This design was run with a modified .lib file in place of the original IHP SG13G2 PDK's. Gate delays, capacitances and power were changed (see the excerpt below), so these are not the results of the original IHP SG13G2. The PDK's .lef, .gds and wire RC files are unchanged.

**src/rtl/kogge_stone_32bit.sv**
```systemverilog
// Registered WIDTH-bit adder with carry-in/carry-out; carries come from a
// radix-2 Kogge-Stone prefix tree feeding a single output register stage.
module kogge_stone_32bit #(
  parameter int WIDTH = 32
) (
  input  logic             clk,
  input  logic             rst_n,
  input  logic [WIDTH-1:0] A,
  input  logic [WIDTH-1:0] B,
  input  logic             Cin,
  output logic [WIDTH-1:0] S,
  output logic             Cout
);

  localparam int LEVELS = $clog2(WIDTH);

  logic [WIDTH-1:0] p_p0;
  logic [WIDTH-1:0] g_lvl [0:LEVELS];
  logic [WIDTH-1:0] p_lvl [0:LEVELS];
  logic [WIDTH-1:0] carry_p0;
  logic [WIDTH-1:0] sum_p0;
  logic             cout_p0;

  // Stage 0: bitwise propagate/generate, prefix tree and sum, all combinational.
  // Cin is folded into bit 0's generate so every group generate already includes it.
  always_comb begin
    p_p0     = A ^ B;
    g_lvl[0] = A & B;
    g_lvl[0][0] = (A[0] & B[0]) | (p_p0[0] & Cin);
    p_lvl[0] = p_p0;
    for (int k = 0; k < LEVELS; k++) begin
      g_lvl[k+1] = g_lvl[k];
      p_lvl[k+1] = p_lvl[k];
      for (int i = (1 << k); i < WIDTH; i++) begin
        g_lvl[k+1][i] = g_lvl[k][i] | (p_lvl[k][i] & g_lvl[k][i-(1<<k)]);
        p_lvl[k+1][i] = p_lvl[k][i] & p_lvl[k][i-(1<<k)];
      end
    end
    carry_p0 = {g_lvl[LEVELS][WIDTH-2:0], Cin};
    sum_p0   = p_p0 ^ carry_p0;
    cout_p0  = g_lvl[LEVELS][WIDTH-1];
  end

  // Stage 0 -> output register; reset wins over the operands sampled at the same edge.
  always_ff @(posedge clk) begin
    if (!rst_n) begin
      S    <= '0;
      Cout <= 1'b0;
    end else begin
      S    <= sum_p0;
      Cout <= cout_p0;
    end
  end

endmodule

```
**config.mk**
```make
export PLATFORM = ihp-sg13g2
export DESIGN_NAME = kogge_stone_32bit
export DESIGN_NICKNAME = d
export VERILOG_FILES = /design/src/rtl/kogge_stone_32bit.sv
export SDC_FILE = /design/constraint.sdc
export NUM_CORES = 1
export LEC_CHECK = 0
export ABC_CLOCK_PERIOD_IN_PS = 8170
export BUFFER_PORTS_ARGS = -buffer_cell sg13g2_buf_2
export CORE_AREA = 22 22 114 140
export CTS_CLUSTER_SIZE = 7
export DETAILED_ROUTE_END_ITERATION = 16
export DIE_AREA = 0 0 136 162
export GPL_ROUTABILITY_DRIVEN = 0
export LIB_FILES = /design/modified/sg13g2_stdcell_typ_1p20V_25C.lib
export PLACE_DENSITY = 0.71
export RECOVER_POWER = 50
export SYNTH_ARGS = -nofsm -noshare
export SYNTH_HDL_FRONTEND = slang
export SYNTH_SLANG_ARGS = --single-unit
```
**constraint.sdc**
```tcl
create_clock -name clk -period 8.17 [get_ports clk]
set_input_delay 0.817 -clock clk [delete_from_list [all_inputs] [get_ports clk]]
set_output_delay 0.817 -clock clk [all_outputs]
set_load 0.03 [all_outputs]
```
**ihp-sg13g2_excerpts/config.mk**
```make
# Some lines of ihp-sg13g2/config.mk
# The design's config.mk overrides what is set with ?=.
export DONT_USE_CELLS += \
sg13g2_lgcp_1 \
sg13g2_sighold \
sg13g2_slgcp_1 \
sg13g2_dfrbp_2
export MIN_ROUTING_LAYER    ?= Metal2
export MAX_ROUTING_LAYER    ?= Metal5
```
**ihp-sg13g2_excerpts/tech.lef**
```lef
# Some lines of ihp-sg13g2/lef/sg13g2_tech.lef
LAYER Metal1
  TYPE ROUTING ;
  DIRECTION HORIZONTAL ;
  PITCH 0.42 ;
  WIDTH 0.16 ;
END Metal1
LAYER Metal2
  TYPE ROUTING ;
  DIRECTION VERTICAL ;
  PITCH 0.48 ;
  WIDTH 0.20 ;
END Metal2
LAYER Metal3
  TYPE ROUTING ;
  DIRECTION HORIZONTAL ;
  PITCH 0.42 ;
  WIDTH 0.20 ;
END Metal3
LAYER Metal4
  TYPE ROUTING ;
  DIRECTION VERTICAL ;
  PITCH 0.48 ;
  WIDTH 0.20 ;
END Metal4
LAYER Metal5
  TYPE ROUTING ;
  DIRECTION HORIZONTAL ;
  PITCH 0.42 ;
  WIDTH 0.20 ;
END Metal5
# Some lines of ihp-sg13g2/lef/sg13g2_stdcell.lef
SITE CoreSite
  CLASS CORE ;
  SIZE 0.48 BY 3.78 ;
END CoreSite
```
**ihp-sg13g2_excerpts/setRC.tcl**
```tcl
# Some lines of ihp-sg13g2/setRC.tcl
# kohm/um and pF/um, for estimates until the routed wires are extracted.
set_layer_rc -layer Metal2 -resistance 2.53519E-03 -capacitance 1.69121E-04
set_layer_rc -layer Metal3 -resistance 1.54329E-03 -capacitance 1.82832E-04
set_layer_rc -layer Metal4 -resistance 6.31424E-04 -capacitance 1.66454E-04
set_layer_rc -layer Metal5 -resistance 6.84051E-04 -capacitance 8.57431E-05
set_wire_rc -signal -resistance 2.07259E-03 -capacitance 1.73072E-04
set_wire_rc -clock -resistance 2.48603E-03 -capacitance 1.44812E-04
```
**ihp-sg13g2_excerpts/modified/cells.lib**
```liberty
/* modified .lib: these are not the original PDK's values */
/* An excerpt, not the whole library; the values are the modified ones that the flow read. Cells:
   for some kinds of gate, the type with the most instances after synthesis of run 1. It also covers
   part of the worst setup path after layout of run 1. Some of that path's arcs have their delay
   table, with only the index points near the path's slews and loads. Of an arc's conditions, only
   those that set its delay on the path are kept. The other tables are samples, cut to their first
   index points. Other cells, attributes and tables are omitted. */
/* /design/modified/sg13g2_stdcell_typ_1p20V_25C.lib (modified) */
library (sg13g2_stdcell_typ_1p20V_25C) {
  delay_model : table_lookup;
  capacitive_load_unit (1,pf);
  leakage_power_unit : "1pW";
  time_unit : "1ns";
  voltage_unit : "1V";
  nom_voltage : 1.2;
  power_lut_template (POWER_7x7ds1) {
    variable_1 : input_transition_time;
    variable_2 : total_output_net_capacitance;
  }
  lu_table_template (TIMING_DELAY_7x7ds1) {
    variable_1 : input_net_transition;
    variable_2 : total_output_net_capacitance;
  }
  power_lut_template (passive_POWER_7x1ds1) {
    variable_1 : input_transition_time;
  }
  cell (sg13g2_a21o_1) {
    area : 12.7008;
    pin (X) {
      direction : "output";
      function : "((A1*A2)+B1)";
      timing () {
        related_pin : "A2";
        timing_sense : positive_unate;
        timing_type : combinational;
        when : "!B1";
        cell_fall (TIMING_DELAY_7x7ds1) {
          index_1 ("0.0186, 0.0966");
          index_2 ("0.001, 0.0234");
          values ( \
            "0.162896, 0.267353", \
            "0.213522, 0.319046" \
          );
        }
      }
    }
    pin (A1) {
      direction : "input";
      capacitance : 0.00366873;
    }
    pin (A2) {
      direction : "input";
      capacitance : 0.00378991;
    }
    pin (B1) {
      direction : "input";
      capacitance : 0.0035527;
    }
  }
  cell (sg13g2_a21oi_1) {
    area : 9.072;
    cell_leakage_power : 76.6996;
    pin (Y) {
      direction : "output";
      function : "!((A1*A2)+B1)";
    }
    pin (A1) {
      direction : "input";
      capacitance : 0.00406879;
    }
    pin (A2) {
      direction : "input";
      capacitance : 0.00411681;
    }
    pin (B1) {
      direction : "input";
      capacitance : 0.00388569;
    }
  }
  cell (sg13g2_a21oi_2) {
    area : 14.5152;
    pin (Y) {
      direction : "output";
      function : "!((A1*A2)+B1)";
      timing () {
        related_pin : "A2";
        timing_sense : negative_unate;
        timing_type : combinational;
        cell_rise (TIMING_DELAY_7x7ds1) {
          index_1 ("0.0186, 0.0966");
          index_2 ("0.001, 0.0468");
          values ( \
            "0.0826125, 0.300871", \
            "0.127249, 0.354547" \
          );
        }
      }
    }
    pin (A1) {
      direction : "input";
      capacitance : 0.0078476;
    }
    pin (A2) {
      direction : "input";
      capacitance : 0.00820838;
    }
    pin (B1) {
      direction : "input";
      capacitance : 0.00761415;
    }
  }
  cell (sg13g2_a221oi_1) {
    area : 14.5152;
    pin (Y) {
      direction : "output";
      function : "!((A1*A2)+(B1*B2)+C1)";
      timing () {
        related_pin : "C1";
        timing_sense : negative_unate;
        timing_type : combinational;
        when : "(!A1 * !A2 * B1 * !B2)";
        cell_rise (TIMING_DELAY_7x7ds1) {
          index_1 ("0.0186, 0.0966, 0.174");
          index_2 ("0.001, 0.0234");
          values ( \
            "0.0985533, 0.369174", \
            "0.144558, 0.421492", \
            "0.177053, 0.47344" \
          );
        }
      }
    }
    pin (A1) {
      direction : "input";
      capacitance : 0.00400484;
    }
    pin (A2) {
      direction : "input";
      capacitance : 0.00405333;
    }
    pin (B1) {
      direction : "input";
      capacitance : 0.00394812;
    }
    pin (B2) {
      direction : "input";
      capacitance : 0.0040778;
    }
    pin (C1) {
      direction : "input";
      capacitance : 0.00385547;
    }
  }
  cell (sg13g2_and2_1) {
    area : 9.072;
    cell_leakage_power : 57.7962;
    pin (X) {
      direction : "output";
      function : "(A*B)";
      timing () {
        related_pin : "A";
        timing_sense : positive_unate;
        timing_type : combinational;
        cell_rise (TIMING_DELAY_7x7ds1) {
          index_1 ("0.0186, 0.0966, 0.174");
          index_2 ("0.001, 0.0234, 0.039");
          values ( \
            "0.0609937, 0.124275, 0.164482", \
            "0.0906082, 0.154785, 0.194922", \
            "0.110042, 0.174979, 0.215324" \
          );
        }
      }
    }
    pin (A) {
      direction : "input";
      capacitance : 0.00254256;
    }
    pin (B) {
      direction : "input";
      capacitance : 0.00253612;
    }
  }
  cell (sg13g2_buf_1) {
    area : 7.2576;
    cell_leakage_power : 44.1268;
    pin (X) {
      direction : "output";
      function : "A";
    }
    pin (A) {
      direction : "input";
      capacitance : 0.00303294;
    }
  }
  cell (sg13g2_buf_2) {
    area : 9.072;
    pin (X) {
      direction : "output";
      function : "A";
      timing () {
        related_pin : "A";
        timing_sense : positive_unate;
        timing_type : combinational;
        cell_fall (TIMING_DELAY_7x7ds1) {
          index_1 ("0.0186, 0.0966");
          index_2 ("0.001, 0.0468");
          values ( \
            "0.0555534, 0.111537", \
            "0.0885691, 0.145736" \
          );
        }
      }
    }
    pin (A) {
      direction : "input";
      capacitance : 0.00350981;
    }
  }
  cell (sg13g2_dfrbpq_1) {
    area : 48.9888;
    cell_leakage_power : 331.835;
    pin (Q) {
      direction : "output";
      function : "IQ";
      timing () {
        related_pin : "CLK";
        timing_sense : non_unate;
        timing_type : rising_edge;
        cell_rise (TIMING_DELAY_7x7ds1) {
          index_1 ("0.0186, 0.0966, 0.174");
          index_2 ("0.001, 0.0234");
          values ( \
            "0.246973, 0.350058", \
            "0.306335, 0.410329", \
            "0.346892, 0.450695" \
          );
        }
      }
    }
    pin (CLK) {
      direction : "input";
      capacitance : 0.00371137;
      internal_power () {
        rise_power (passive_POWER_7x1ds1) {
          index_1 ("0.0186, 0.0966, 0.174");
          values ( \
            "0.0125934, 0.012153, 0.0121831" \
          );
        }
      }
    }
    pin (D) {
      direction : "input";
      capacitance : 0.00190229;
    }
    pin (RESET_B) {
      direction : "input";
      capacitance : 0.00681612;
    }
    ff (IQ,IQN) {
      clear : "RESET_B'";
      clocked_on : "CLK";
      next_state : "D";
    }
  }
  cell (sg13g2_inv_1) {
    area : 5.4432;
    cell_leakage_power : 27.0914;
    pin (Y) {
      direction : "output";
      function : "!(A)";
      timing () {
        related_pin : "A";
        timing_sense : negative_unate;
        timing_type : combinational;
        cell_rise (TIMING_DELAY_7x7ds1) {
          index_1 ("0.0186, 0.0966, 0.174");
          index_2 ("0.001, 0.0234, 0.039");
          values ( \
            "0.0265285, 0.109517, 0.165297", \
            "0.0513851, 0.164319, 0.222321", \
            "0.0638025, 0.207729, 0.272496" \
          );
        }
      }
    }
    pin (A) {
      direction : "input";
      capacitance : 0.00384238;
    }
  }
  cell (sg13g2_nand2_1) {
    area : 7.2576;
    cell_leakage_power : 47.1224;
    pin (Y) {
      direction : "output";
      function : "!(A*B)";
    }
    pin (A) {
      direction : "input";
      capacitance : 0.00360741;
    }
    pin (B) {
      direction : "input";
      capacitance : 0.00372265;
    }
  }
  cell (sg13g2_nand2b_2) {
    area : 14.5152;
    pin (Y) {
      direction : "output";
      function : "!(!A_N*B)";
      timing () {
        related_pin : "A_N";
        timing_sense : positive_unate;
        timing_type : combinational;
        cell_fall (TIMING_DELAY_7x7ds1) {
          index_1 ("0.0966, 0.174");
          index_2 ("0.001, 0.0468");
          values ( \
            "0.133402, 0.247028", \
            "0.161908, 0.276932" \
          );
        }
      }
    }
    pin (A_N) {
      direction : "input";
      capacitance : 0.0027496;
    }
    pin (B) {
      direction : "input";
      capacitance : 0.00701958;
    }
  }
  cell (sg13g2_nor2_1) {
    area : 7.2576;
    cell_leakage_power : 29.0232;
    pin (Y) {
      direction : "output";
      function : "!(A+B)";
      internal_power () {
        related_pin : "B";
        rise_power (POWER_7x7ds1) {
          index_1 ("0.0186, 0.0966");
          index_2 ("0.001, 0.0234");
          values ( \
            "0.00242614, 0.00287993", \
            "0.00233554, 0.00260482" \
          );
        }
      }
    }
    pin (A) {
      direction : "input";
      capacitance : 0.00410492;
    }
    pin (B) {
      direction : "input";
      capacitance : 0.00394073;
    }
  }
  cell (sg13g2_nor4_1) {
    area : 10.8864;
    pin (Y) {
      direction : "output";
      function : "!(A+B+C+D)";
      timing () {
        related_pin : "A";
        timing_sense : negative_unate;
        timing_type : combinational;
        cell_fall (TIMING_DELAY_7x7ds1) {
          index_1 ("0.174, 0.3294, 0.6408");
          index_2 ("0.001, 0.0234, 0.039");
          values ( \
            "0.126302, 0.251128, 0.314268", \
            "0.170471, 0.336713, 0.415189", \
            "0.230711, 0.462272, 0.568866" \
          );
        }
      }
    }
    pin (A) {
      direction : "input";
      capacitance : 0.00403211;
    }
    pin (B) {
      direction : "input";
      capacitance : 0.00405405;
    }
    pin (C) {
      direction : "input";
      capacitance : 0.00401265;
    }
    pin (D) {
      direction : "input";
      capacitance : 0.003824;
    }
  }
  cell (sg13g2_o21ai_1) {
    area : 9.072;
    cell_leakage_power : 48.1232;
    pin (Y) {
      direction : "output";
      function : "!((A1+A2)*B1)";
      timing () {
        related_pin : "B1";
        timing_sense : negative_unate;
        timing_type : combinational;
        when : "(!A1 * A2)";
        cell_fall (TIMING_DELAY_7x7ds1) {
          index_1 ("0.0186, 0.0966");
          index_2 ("0.001, 0.0234");
          values ( \
            "0.0320591, 0.131692", \
            "0.0538846, 0.17315" \
          );
        }
      }
    }
    pin (A1) {
      direction : "input";
      capacitance : 0.0032704;
    }
    pin (A2) {
      direction : "input";
      capacitance : 0.00324038;
    }
    pin (B1) {
      direction : "input";
      capacitance : 0.00311334;
    }
  }
  cell (sg13g2_or2_1) {
    area : 9.072;
    cell_leakage_power : 51.7028;
    pin (X) {
      direction : "output";
      function : "(A+B)";
      timing () {
        related_pin : "A";
        timing_sense : positive_unate;
        timing_type : combinational;
        cell_rise (TIMING_DELAY_7x7ds1) {
          index_1 ("0.0186, 0.0966");
          index_2 ("0.001, 0.0234");
          values ( \
            "0.064258, 0.139469", \
            "0.106625, 0.182432" \
          );
        }
      }
    }
    pin (A) {
      direction : "input";
      capacitance : 0.00298719;
    }
    pin (B) {
      direction : "input";
      capacitance : 0.00277952;
    }
  }
  cell (sg13g2_tiehi) {
    area : 7.2576;
    cell_leakage_power : 21.4845;
    pin (L_HI) {
      direction : "output";
      function : "1";
    }
  }
  cell (sg13g2_xnor2_1) {
    area : 14.5152;
    cell_leakage_power : 68.1684;
    pin (Y) {
      direction : "output";
      function : "!(A^B)";
      timing () {
        related_pin : "A";
        timing_sense : non_unate;
        timing_type : combinational;
        cell_rise (TIMING_DELAY_7x7ds1) {
          index_1 ("0.0186, 0.0966, 0.174");
          index_2 ("0.001, 0.0234");
          values ( \
            "0.0500444, 0.171502", \
            "0.0753828, 0.201096", \
            "0.0911234, 0.226658" \
          );
        }
      }
      internal_power () {
        related_pin : "B";
        rise_power (POWER_7x7ds1) {
          index_1 ("0.0186, 0.0966");
          index_2 ("0.001, 0.0234, 0.039");
          values ( \
            "0.010182, 0.0101396, 0.00990865", \
            "0.00975036, 0.00995215, 0.00990312" \
          );
        }
      }
    }
    pin (A) {
      direction : "input";
      capacitance : 0.00713967;
    }
    pin (B) {
      direction : "input";
      capacitance : 0.00646215;
    }
  }
}
```
# results with the modified .lib
==> The excerpt's cells in the synthesized netlist of run 1 <==
{ "synth_cells_by_type": {"columns": ["cell", "n", "total_area_um2"], "rows": [
  ["nor2_1", 52, 377.4],
  ["xnor2_1", 35, 508.0],
  ["dfrbpq_1", 33, 1616.6],
  ["o21ai_1", 24, 217.7],
  ["nand2_1", 24, 174.2],
  ["a21oi_1", 21, 190.5],
  ["inv_1", 17, 92.5],
  ["or2_1", 11, 99.8],
  ["and2_1", 9, 81.6],
  ["a221oi_1", 7, 101.6],
  ["a21o_1", 7, 88.9],
  ["nor4_1", 5, 54.4],
  ["a21oi_2", 3, 43.5],
  ["buf_1", 3, 21.8],
  ["nand2b_2", 1, 14.5],
  ["tiehi", 1, 7.3],
  ["other types (19)", 78, 941.4],
  ["total", 331, 4631.9]
]} }

==> Cell delays on the worst setup path of the routed design of run 1 <==
Extracted parasitics: loads include the wires, and delays are computed at the effective capacitance, not at the whole load.
{ "layout_path_start": {"kind": "in2reg", "port_arrival_ns": 0.8170} }
{ "layout_path_arcs": {"columns": ["cell", "pins", "edges", "wire_delay_in_ns", "input_transition_ns", "output_load_pF", "cell_delay_ns"], "rows": [
  ["buf_2", "A -> X", "fall -> fall", 0.0000, 0.0001, 0.0251, 0.0768],
  ["a21o_1", "A2 -> X", "fall -> fall", 0.0004, 0.0452, 0.0090, 0.2178],
  ["a21oi_2", "A2 -> Y", "fall -> rise", 0.0000, 0.0710, 0.0043, 0.1289],
  ["o21ai_1", "B1 -> Y", "rise -> fall", 0.0000, 0.0775, 0.0227, 0.1594],
  ["a22oi_1", "B2 -> Y", "fall -> rise", 0.0002, 0.1537, 0.0271, 0.4262],
  ["nand3b_1", "A_N -> Y", "rise -> rise", 0.0005, 0.4149, 0.0252, 0.2444],
  ["a221oi_1", "B1 -> Y", "rise -> fall", 0.0006, 0.1402, 0.0054, 0.1805],
  ["nand2b_2", "A_N -> Y", "fall -> fall", 0.0001, 0.1690, 0.0264, 0.2236],
  ["a221oi_1", "C1 -> Y", "fall -> rise", 0.0004, 0.1266, 0.0146, 0.3293],
  ["nor4_1", "A -> Y", "rise -> fall", 0.0001, 0.4024, 0.0095, 0.2536],
  ["nor3_2", "A -> Y", "fall -> rise", 0.0001, 0.1729, 0.0292, 0.3563],
  ["a21o_1", "B1 -> X", "rise -> rise", 0.0002, 0.3233, 0.0052, 0.2444],
  ["nand4_1", "B -> Y", "rise -> fall", 0.0000, 0.0740, 0.0054, 0.1369]
]} }
{ "layout_path_end": {"t_arrival_ns": 3.7978, "required_time_ns": 8.1667, "path_slack_ns": 4.3688} }

# results with the modified .lib
==> results by group, run 1 <==
Outcome
  • Outcome: completed

STA
  • Max_slew headroom: 0.7987
  • Final hold violation count: 0
  • Fmax: 0.2631 GHz
  • Fin. max-slew vios: 0
  • Final worst path period share: 0.4653
  • Post-route minimum period: 3801 ps
  • RSZ-0062 raised after global routing: false
  • Setup violations, final: 0
  • Sum Neg Setup Slack: 0 ps
  • Worst Tran Pin Value: 504.8 ps
  • Pins over their fanout limit: 0

Placement
  • Placement Cell Area: 5775 um^2
  • Port Buffers: 99
  • Final HPWL DP: 8640 um

Pwr
  • Total power: 523.6 uW
  • Comb pwr share: 0.264
  • Switching Fraction: 0.2626
  • VDD IR max: 1.623 mV
  • Clock power frac: 0.198
  • Psw: 137.5 uW
  • P_leak: 128.5 nW
  • Power density cells: 88.98 nW/um^2
  • Sequential fraction of design power: 0.538
  • Int Power: 385.9 uW

Yosys
  • Mapped Area: 4632 um^2
  • Yosys synthesis warning count: 1
  • Simple-Gate Fraction of Synth Area: 0.2875
  • Post-synthesis mux area share: 0
  • Compound-Gate Fraction of Synth Area: 0.1582
  • Register area share after synthesis: 0.3490
  • Post-synth cell types: 35
  • Largest family of logic cells by synthesized area: simple AND/OR/NAND/NOR gates
  • #FFs+latches synth: 33
  • Post-Syn Instances: 331
  • XOR/XNOR Fraction of Synth Area: 0.1724
  • Mean area per synthesized cell: 13.99 um^2

Clocking
  • CTS Buf Count: 9
  • H-tree Lvls: 3
  • Number of post-CTS setup repair buffers: 0
  • CTS clk-pin slew, worst paths: 40 ps
  • Post-CTS sizing: 0
  • Clock Tree Buf Depth: 2
  • CTS tree: built
  • Clock Sinks: 33
  • Root Buffer: buf_4
  • Post-CTS Hold Buffers: 0

Hold path
  • Worst hold path startpoint: rst_n
  • Worst Hold Class: in -> reg
  • Hold EP: S[7]$_SDFF_PN0_
  • Hold depth: 2

GRT
  • Largest net degree at the start of global routing: 9
  • Initial antenna violation count: 0
  • Vias in the first global route: 2529
  • Remaining global-route overflow: 0
  • First-pass GRT wire length: 15850 um
  • Overall global routing resource usage: 0.06591

Die
  • Die X: 136 um
  • Core area: 10740 um^2
  • Tap cells: 0
  • Num rows: 31
  • Die Area: 22030 um^2
  • Initial Util: 0.4312
  • Die H: 162 um
  • I/O pin cnt: 100

Cells and area
  • Syn-to-layout area delta: 27.03%
  • Commonest non-fill, non-tap cell in the layout: buf_2
  • Most frequent cells in the layout: 67 x buf_2, 52 x nor2_1, 40 x buf_1
  • Share of cells above drive strength 1: 0.1826
  • Design Area, Final: 5884 um^2
  • Post-layout nets: 544
  • Fillers: 654
  • Diodes inserted: 0

Route
  • Post-route ant nets: 0
  • WL/cell: 20.90 um
  • Remaining DRCs: 0
  • Routed WL: 10070 um
  • Initial drt markers: 112
  • Vias: 2513
  • Via-to-Cell Ratio: 5.214
  • Metal4 WL: 146 um
  • Max Used Layer: Metal4
  • First drt pass iteration count: 4
  • Wire length on Metal2: 6218 um
  • Metal3 Wirelength: 3708 um

Job
  • Max-cap violations: 0

Critical path
  • Critical Path RT: 8170 ps
  • Setup crit start kind: primary input
  • Crit Path Category: in -> reg
  • CP Max Fanout: 5
  • Crit path DAT: 3800 ps
  • Critical path endpoint category: flop
[flip-flops by register name (all words and copies together) (netlist names)]
register / flops
Cout: 1
S: 32
[through the flow]
| step | hold WS (ps) | utilization | setup slack [ps] | cells |
|---|---|---|---|---|
| after floorplan | 980.4 | - | 4668 | 363 |
| after global placement | 1030 | 0.5376 | 4272 | 466 |
| after detailed placement | 1030 | 0.5376 | 4134 | 466 |
| after CTS | 789.8 | 0.5533 | 4376 | 482 |
| after global routing | 778.6 | 0.5477 | 4095 | 482 |
| final | 795.4 | 0.5477 | 4369 | 482 |
[critical path, cell delays in order]
cell	delay, ps
buf_2	80
a21o_1	220
a21oi_2	130
o21ai_1	160
a22oi_1	430
nand3b_1	240
a221oi_1	180
nand2b_2	220
a221oi_1	330
nor4_1	250
nor3_2	360
a21o_1	240
nand4_1	140
[worst max path at each step]
stage,start,to,slack [ps],cells after the start
after floorplan,B[10],S[31]$_SDFF_PN0_,4670,12
after global placement,B[2],S[31]$_SDFF_PN0_,4270,13
after detailed placement,B[2],S[31]$_SDFF_PN0_,4130,13
after CTS,B[2],S[31]$_SDFF_PN0_,4380,13
after global routing,B[2],S[18]$_SDFF_PN0_,4100,13
final,B[2],S[31]$_SDFF_PN0_,4370,13
[power by group through the flow]
| stage | sequential (mW) | clock, mW | combinational (mW) |
|---|---|---|---|
| floorplan | 0.304 | 0 | 0.0729 |
| global placement | 0.285 | 0 | 0.141 |
| detailed placement | 0.285 | 0 | 0.144 |
| CTS | 0.282 | 0.107 | 0.144 |
| global route | 0.283 | 0.115 | 0.151 |
| finish | 0.282 | 0.103 | 0.138 |
[cells by family after synthesis]
kind of cell / after synthesis
AND/OR/NAND/NOR: 150
buffers and inverters: 22
other: 1
XOR/XNOR: 55
flip-flops: 33
AO/OA/AOI/OAI: 70
[final cells by class]
cell class,instances,area (um^2),area share
multi-input combinational,275,2863,0.4866
sequential,33,1617,0.2747
timing repair buffer,107,898.1,0.1526
tie,33,239.5,0.04070
clock buffer,9,130.6,0.02220
inverter,18,97.98,0.01665
clock inverter,7,38.10,0.006475
[metal layers]
metal   track usage  vias up
Metal1            -     1426
Metal4            0        0
Metal2       0.1876     1054
Metal5            0        -
Metal3      0.08765       33
[cell usage after synthesis, drive strengths merged]
| library cell | count | area (um^2) |
|---|---|---|
| xor2 | 20 | 290.3 |
| a22oi | 7 | 75.94 |
| nand3b | 1 | 12.70 |
| nand2b | 4 | 41.73 |
| nor2b | 1 | 9.072 |
| a221oi | 7 | 101.6 |
| or2 | 13 | 121.6 |
| nor4 | 7 | 97.98 |
| nor2 | 53 | 388.3 |
| o21ai | 24 | 217.7 |
| a21o | 8 | 103.4 |
| tiehi | 1 | 7.258 |
| nand4 | 5 | 54.43 |
| buf | 4 | 45.36 |
| or4 | 3 | 43.55 |
| nand2 | 24 | 174.2 |
| dfrbpq | 33 | 1617 |
| nor3 | 5 | 52.62 |
| or3 | 6 | 76.20 |
| and2 | 10 | 92.53 |
| a21oi | 24 | 234.1 |
| nand3 | 17 | 154.2 |
| inv | 18 | 99.79 |
| xnor2 | 35 | 508.0 |
| and3 | 1 | 12.70 |
(Power assumes the default switching activity.)
==> run 2: changes to the inputs <==
--- a/config.mk
+++ b/config.mk
@@ -5,7 +5,7 @@
 export SDC_FILE = /design/constraint.sdc
 export NUM_CORES = 1
 export LEC_CHECK = 0
-export ABC_CLOCK_PERIOD_IN_PS = 8170
+export ABC_CLOCK_PERIOD_IN_PS = 3900
 export BUFFER_PORTS_ARGS = -buffer_cell sg13g2_buf_2
 export CORE_AREA = 22 22 114 140
 export CTS_CLUSTER_SIZE = 7
==> constraint.sdc (replaced) <==
create_clock -name clk -period 3.9 [get_ports clk]
set_input_delay 0.39 -clock clk [delete_from_list [all_inputs] [get_ports clk]]
set_output_delay 0.39 -clock clk [all_outputs]
set_load 0.03 [all_outputs]
# results with the modified .lib
==> results by group, run 2 (synthesized netlist as in run 1, its figures left out) <==
Outcome
  • Outcome: completed

Placement
  • Inst Count DP: 466
  • Final HPWL DP: 9154 um
  • Port Buffers: 99
  • Pre-CTS WS: 517.1 ps

Die
  • Die Area: 22030 um^2
  • I/O pin cnt: 100
  • Die H: 162 um
  • Core area: 10740 um^2
  • Num rows: 31
  • Initial Util: 0.4312
  • Die X: 136 um
  • Tap cells: 0

Hold path
  • Worst hold path startpoint: rst_n
  • Hold EP: S[7]$_SDFF_PN0_
  • Hold depth: 2
  • Worst Hold Class: in -> reg

STA
  • Fmax: 0.3175 GHz
  • RSZ-0062 raised after global routing: false
  • Final worst path period share: 0.8076
  • Pins over their fanout limit: 0
  • Max_slew headroom: 0.8110
  • Final WS setup: 750.3 ps
  • Fin. max-slew vios: 0
  • Setup violations, final: 0
  • Final hold violation count: 0
  • Sum Neg Setup Slack: 0 ps
  • Post-route minimum period: 3150 ps
  • Worst Tran Pin Value: 474.0 ps

Cells and area
  • Post-layout nets: 544
  • Most frequent cells in the layout: 67 x buf_2, 52 x nor2_1, 40 x buf_1
  • Most flops, register: S
  • Final core utilization: 0.5477
  • Footprint of the multi-input gates: 2863 um^2
  • Diodes inserted: 0
  • Commonest non-fill, non-tap cell in the layout: buf_2
  • Max FFs per register: 32
  • Fillers: 653
  • Syn-to-layout area delta: 27.03%
  • Top Registers: S (32), Cout (1)
  • Reg area: 1617 um^2
  • Non-Filler Instances: 482
  • Share of cells above drive strength 1: 0.1826

Route
  • Metal4 WL: 179 um
  • Via-to-Cell Ratio: 5.309
  • Routed WL: 10550 um
  • Metal3 Wirelength: 3658 um
  • First drt pass iteration count: 4
  • Initial drt markers: 114
  • WL/cell: 21.90 um
  • Remaining DRCs: 0
  • Wire length on Metal2: 6716 um
  • Vias: 2559
  • Post-route ant nets: 0

Clocking
  • Root Buffer: buf_4
  • Post-CTS Hold Buffers: 0
  • CTS Buf Count: 9
  • Clock Tree Buf Depth: 2
  • Clock Sinks: 33
  • Post-CTS sizing: 0
  • Number of post-CTS setup repair buffers: 0
  • H-tree Lvls: 3
  • CTS clk-pin slew, worst paths: 40 ps
  • CTS tree: built

Critical path
  • CP Max Fanout: 5
  • Critical path endpoint category: flop
  • Setup crit start kind: primary input
  • Critical Path RT: 3900 ps
  • Crit path DAT: 3150 ps
  • Crit Path Category: in -> reg

GRT
  • First-pass GRT wire length: 16040 um
  • Largest net degree at the start of global routing: 9
  • Initial antenna violation count: 0
  • Remaining global-route overflow: 0
  • Vias in the first global route: 2509
  • Overall global routing resource usage: 0.06703

Pwr
  • Power density cells: 186.1 nW/um^2
  • P_leak: 128.2 nW
  • VDD IR max: 1.785 mV
  • Total power: 1.095 mW

Job
  • Max-cap violations: 0
## run 2: metrics by stage
stage / hold WS [ps] / cell area (um^2)
floorplan: 553.4 / 4864
CTS: 370.3 / 5944
global placement: 611.0 / 5775
global route: 356.4 / 5884
detailed placement: 611.8 / 5775
finish: 378.0 / 5884
## run 2: power breakdown
part           internal, mW  total, mW  switching, mW
logic                 0.118      0.292          0.174
clock network         0.108      0.212          0.105
registers             0.583      0.591        0.00723
## run 2: worst max-delay path by stage
stage | startpoint | end | slack [ps] | cells past startpoint
floorplan | B[10] | S[31]$_SDFF_PN0_ | 820 | 12
global placement | B[2] | S[31]$_SDFF_PN0_ | 620 | 14
detailed placement | B[2] | S[31]$_SDFF_PN0_ | 520 | 14
CTS | B[2] | S[31]$_SDFF_PN0_ | 760 | 14
global route | A[1] | Cout$_SDFF_PN0_ | 540 | 14
finish | B[2] | S[31]$_SDFF_PN0_ | 750 | 14
## run 2: critical path, stage by stage
cell      delay [ps]
buf_2             80
a21o_1           220
a21oi_2          140
o21ai_1          170
a22oi_1          190
buf_1            160
nand3b_1         170
a221oi_1         160
nand2b_2         220
a221oi_1         320
nor4_1           240
nor3_2           350
a21o_1           240
nand4_1          110
## run 2: cell type report
cell class,instances,area share
inverters,18,0.01665
repair buffers,107,0.1526
clock inverters,7,0.006475
multi-input cells,275,0.4866
flip-flops and latches,33,0.2747
clock buffers,9,0.02220
tie cells,33,0.04070
## run 2: metal layers
layer | up-vias | GRT usage | share of wire
Metal4 | 0 | 0 | 0.017
Metal1 | 1425 | - | -
Metal3 | 34 | 0.08155 | 0.35
Metal5 | - | 0 | 0
Metal2 | 1100 | 0.2006 | 0.64
==> run 3: changes to the inputs <==
==> config.mk (replaced) <==
export PLATFORM = ihp-sg13g2
export DESIGN_NAME = kogge_stone_32bit
export DESIGN_NICKNAME = d
export VERILOG_FILES = /design/src/rtl/kogge_stone_32bit.sv
export SDC_FILE = /design/constraint.sdc
export NUM_CORES = 1
export LEC_CHECK = 0
export ABC_AREA = 1
export ABC_CLOCK_PERIOD_IN_PS = 2700
export BUFFER_PORTS_ARGS = -buffer_cell sg13g2_buf_2
export CORE_AREA = 22 22 114 139
export CTS_CLUSTER_SIZE = 7
export DETAILED_ROUTE_END_ITERATION = 16
export DIE_AREA = 0 0 136 161
export GPL_ROUTABILITY_DRIVEN = 0
export LIB_FILES = /design/modified/sg13g2_stdcell_typ_1p20V_25C.lib
export PLACE_DENSITY = 0.74
export RECOVER_POWER = 50
export SYNTH_ARGS = -nofsm -noshare
export SYNTH_HDL_FRONTEND = slang
export SYNTH_SLANG_ARGS = --single-unit
==> constraint.sdc (replaced) <==
create_clock -name clk -period 2.7 [get_ports clk]
set_input_delay 0.27 -clock clk [delete_from_list [all_inputs] [get_ports clk]]
set_output_delay 0.27 -clock clk [all_outputs]
set_load 0.03 [all_outputs]
# results with the modified .lib
==> results by group, run 3 <==
Outcome
  • Outcome: complete, but fails checks
  • Failing checks: negative setup slack

Yosys
  • Top_reg_cell synth: dfrbpq_1
  • Dominant cell type by area after synthesis: dfrbpq_1
  • Mean area per synthesized cell: 11.37 um^2
  • Yosys synthesis warning count: 1
  • Post-synth top cells: 80 x inv_1, 61 x nor2_1, 49 x nand2_1, 47 x a21oi_1, 37 x nand2_2
  • Share of the synthesized area in the top cell type: 0.3520
  • Cell with the most instances after synthesis: inv_1
  • Top cells by area in the synthesized netlist: dfrbpq_1 35%, nor2_1 9.6%, inv_1 9.5%
  • Mapped Area: 4592 um^2
  • Post-synth cell types: 21
  • Register area share after synthesis: 0.3520
  • #FFs+latches synth: 33
  • Post-Syn Instances: 404

Pwr
  • VDD IR max: 3.868 mV
  • Comb pwr share: 0.287
  • Switching Fraction: 0.2649
  • P_leak: 106.5 nW
  • Clock power frac: 0.195
  • Total power: 1.594 mW
  • Sequential fraction of design power: 0.517
  • Power density cells: 236.3 nW/um^2
  • Int Power: 1.171 mW
  • Psw: 422.3 uW

Die
  • Die Area: 21900 um^2
  • Tap cells: 0
  • I/O pin cnt: 100
  • Initial Util: 0.4417
  • Core area: 10400 um^2
  • Die H: 161 um
  • Die X: 136 um
  • Num rows: 30

Cells and area
  • Commonest non-fill, non-tap cell in the layout: buf_1
  • Post-layout nets: 717
  • Diodes inserted: 0
  • Share of cells above drive strength 1: 0.2550
  • Most flops, register: S
  • Syn-to-layout area delta: 46.90%
  • Most frequent cells in the layout: 104 x buf_1, 100 x buf_2, 87 x inv_1
  • Top Registers: S (32), Cout (1)
  • Max FFs per register: 32

Clocking
  • Post-CTS Hold Buffers: 0
  • CTS tree: built
  • CTS clk-pin slew, worst paths: 40 ps
  • Clock Tree Buf Depth: 2
  • CTS Buf Count: 9
  • Root Buffer: buf_4
  • Clock Sinks: 33
  • H-tree Lvls: 3

Placement
  • Final HPWL DP: 8404 um
  • Port Buffers: 99
  • Pre-CTS WS: -185.8 ps

Hold path
  • Worst Hold Class: in -> reg
  • Hold depth: 3

STA
  • Post-route minimum period: 2794 ps
  • Worst Tran Pin Value: 373.1 ps
  • Fmax: 0.3579 GHz
  • Final WS setup: -93.95 ps
  • Max_slew headroom: 0.8512
  • RSZ-0062 raised after global routing: true
  • Final hold violation count: 0
  • Pins over their fanout limit: 0
  • Fin. max-slew vios: 0
  • Setup violations, final: 3
  • Final worst path period share: 1.035

Route
  • Initial drt markers: 175
  • First drt pass iteration count: 4
  • Metal4 WL: 575 um
  • Vias: 3142
  • Routed WL: 11500 um
  • Metal3 Wirelength: 3968 um
  • Post-route ant nets: 0
  • Remaining DRCs: 0
  • WL/cell: 17.56 um
  • Wire length on Metal2: 6959 um
  • Via-to-Cell Ratio: 4.797

GRT
  • Remaining global-route overflow: 0
  • Vias in the first global route: 2660
  • Initial antenna violation count: 0
  • Largest net degree at the start of global routing: 9
  • Overall global routing resource usage: 0.06282
  • First-pass GRT wire length: 15260 um

Critical path
  • Setup crit start kind: primary input
  • CP most frequent cell: buf_1
  • CP Max Fanout: 3
  • Critical path's slowest cell: o21ai_1
  • Critical path endpoint category: flop
  • Crit path DAT: 2780 ps
  • Crit Path Category: in -> reg
  • Slowest Stage Delay on Critical Path: 170 ps
  • Critical Path RT: 2690 ps

Job
  • Max-cap violations: 0
## run 3: cell types whose count changed after synthesis, sizes merged, moves of 8 or more
cell	change
inv	+67
or2	-10
xnor2	-34
a21oi	+23
nor2	+10
a21o	-8
xor2	-18
nand2	+62
o21ai	+8
nor2b	+19
## run 3: stage by stage
stage	hold slack (ps)	util	area [um^2]	setup TNS, ps	cells
2_1_floorplan	395.7	-	4824	-2.782	436
3_3_place_gp	533.9	0.5700	5926	-615.0	563
3_5_place_dp	536.3	0.5700	5926	-1211	563
4_1_cts	292.9	0.5862	6095	0	579
5_1_grt	312.6	0.6489	6746	-1986	655
6_report	313.2	0.6489	6746	-174.2	655
## run 3: timing repair
item                                    CTS  global route
endpoints found under the setup margin    0             9
hold endpoints to repair                  0             0
setup buffers                             0            77
gates resized for setup                   0            17
## run 3: cell families after synthesis
| logic type | count (synthesis) | share of synthesized area |
|---|---|---|
| other | 1 | 0.001580 |
| AND/OR/NAND/NOR | 197 | 0.3639 |
| flip-flops | 33 | 0.3520 |
| buffers and inverters | 88 | 0.1075 |
| XOR/XNOR | 3 | 0.009482 |
| AO/OA/AOI/OAI | 82 | 0.1655 |
## run 3: cell type report
| type | count | area [um^2] |
|---|---|---|
| flip-flops and latches | 33 | 1617 |
| inverters | 85 | 471.7 |
| clock buffers | 9 | 130.6 |
| multi-input cells | 282 | 2518 |
| repair buffers | 206 | 1731 |
| fillers | 597 | 3651 |
| tie cells | 33 | 239.5 |
| clock inverters | 7 | 38.10 |
## run 3: final timing paths
check	startpoint	slack (ps)	to
min	rst_n	310	S[7]$_SDFF_PN0_
max	B[0]	-90	S[4]$_SDFF_PN0_
## run 3: worst max-delay path: cells and delay by family
kind | cells | cell delay, ps
AOI/OAI and AO/OA | 3 | 380
buffers and inverters | 25 | 1660
and+or+nand+nor | 7 | 500
## run 3: power groups by stage
stage	sequential [mW]	combinational (mW)	clock, mW
6_report	0.825	0.458	0.311
5_1_grt	0.826	0.501	0.338
4_1_cts	0.825	0.379	0.320
3_5_place_dp	0.833	0.378	0
2_1_floorplan	0.878	0.199	0
3_3_place_gp	0.832	0.371	0
## run 3: metal layers
layer | track usage | vias to the layer above | share of wire
Metal4 | 0 | 0 | 0.050
Metal1 | - | 1727 | -
Metal2 | 0.1786 | 1312 | 0.60
Metal3 | 0.08331 | 103 | 0.34
Metal5 | 0 | - | 0
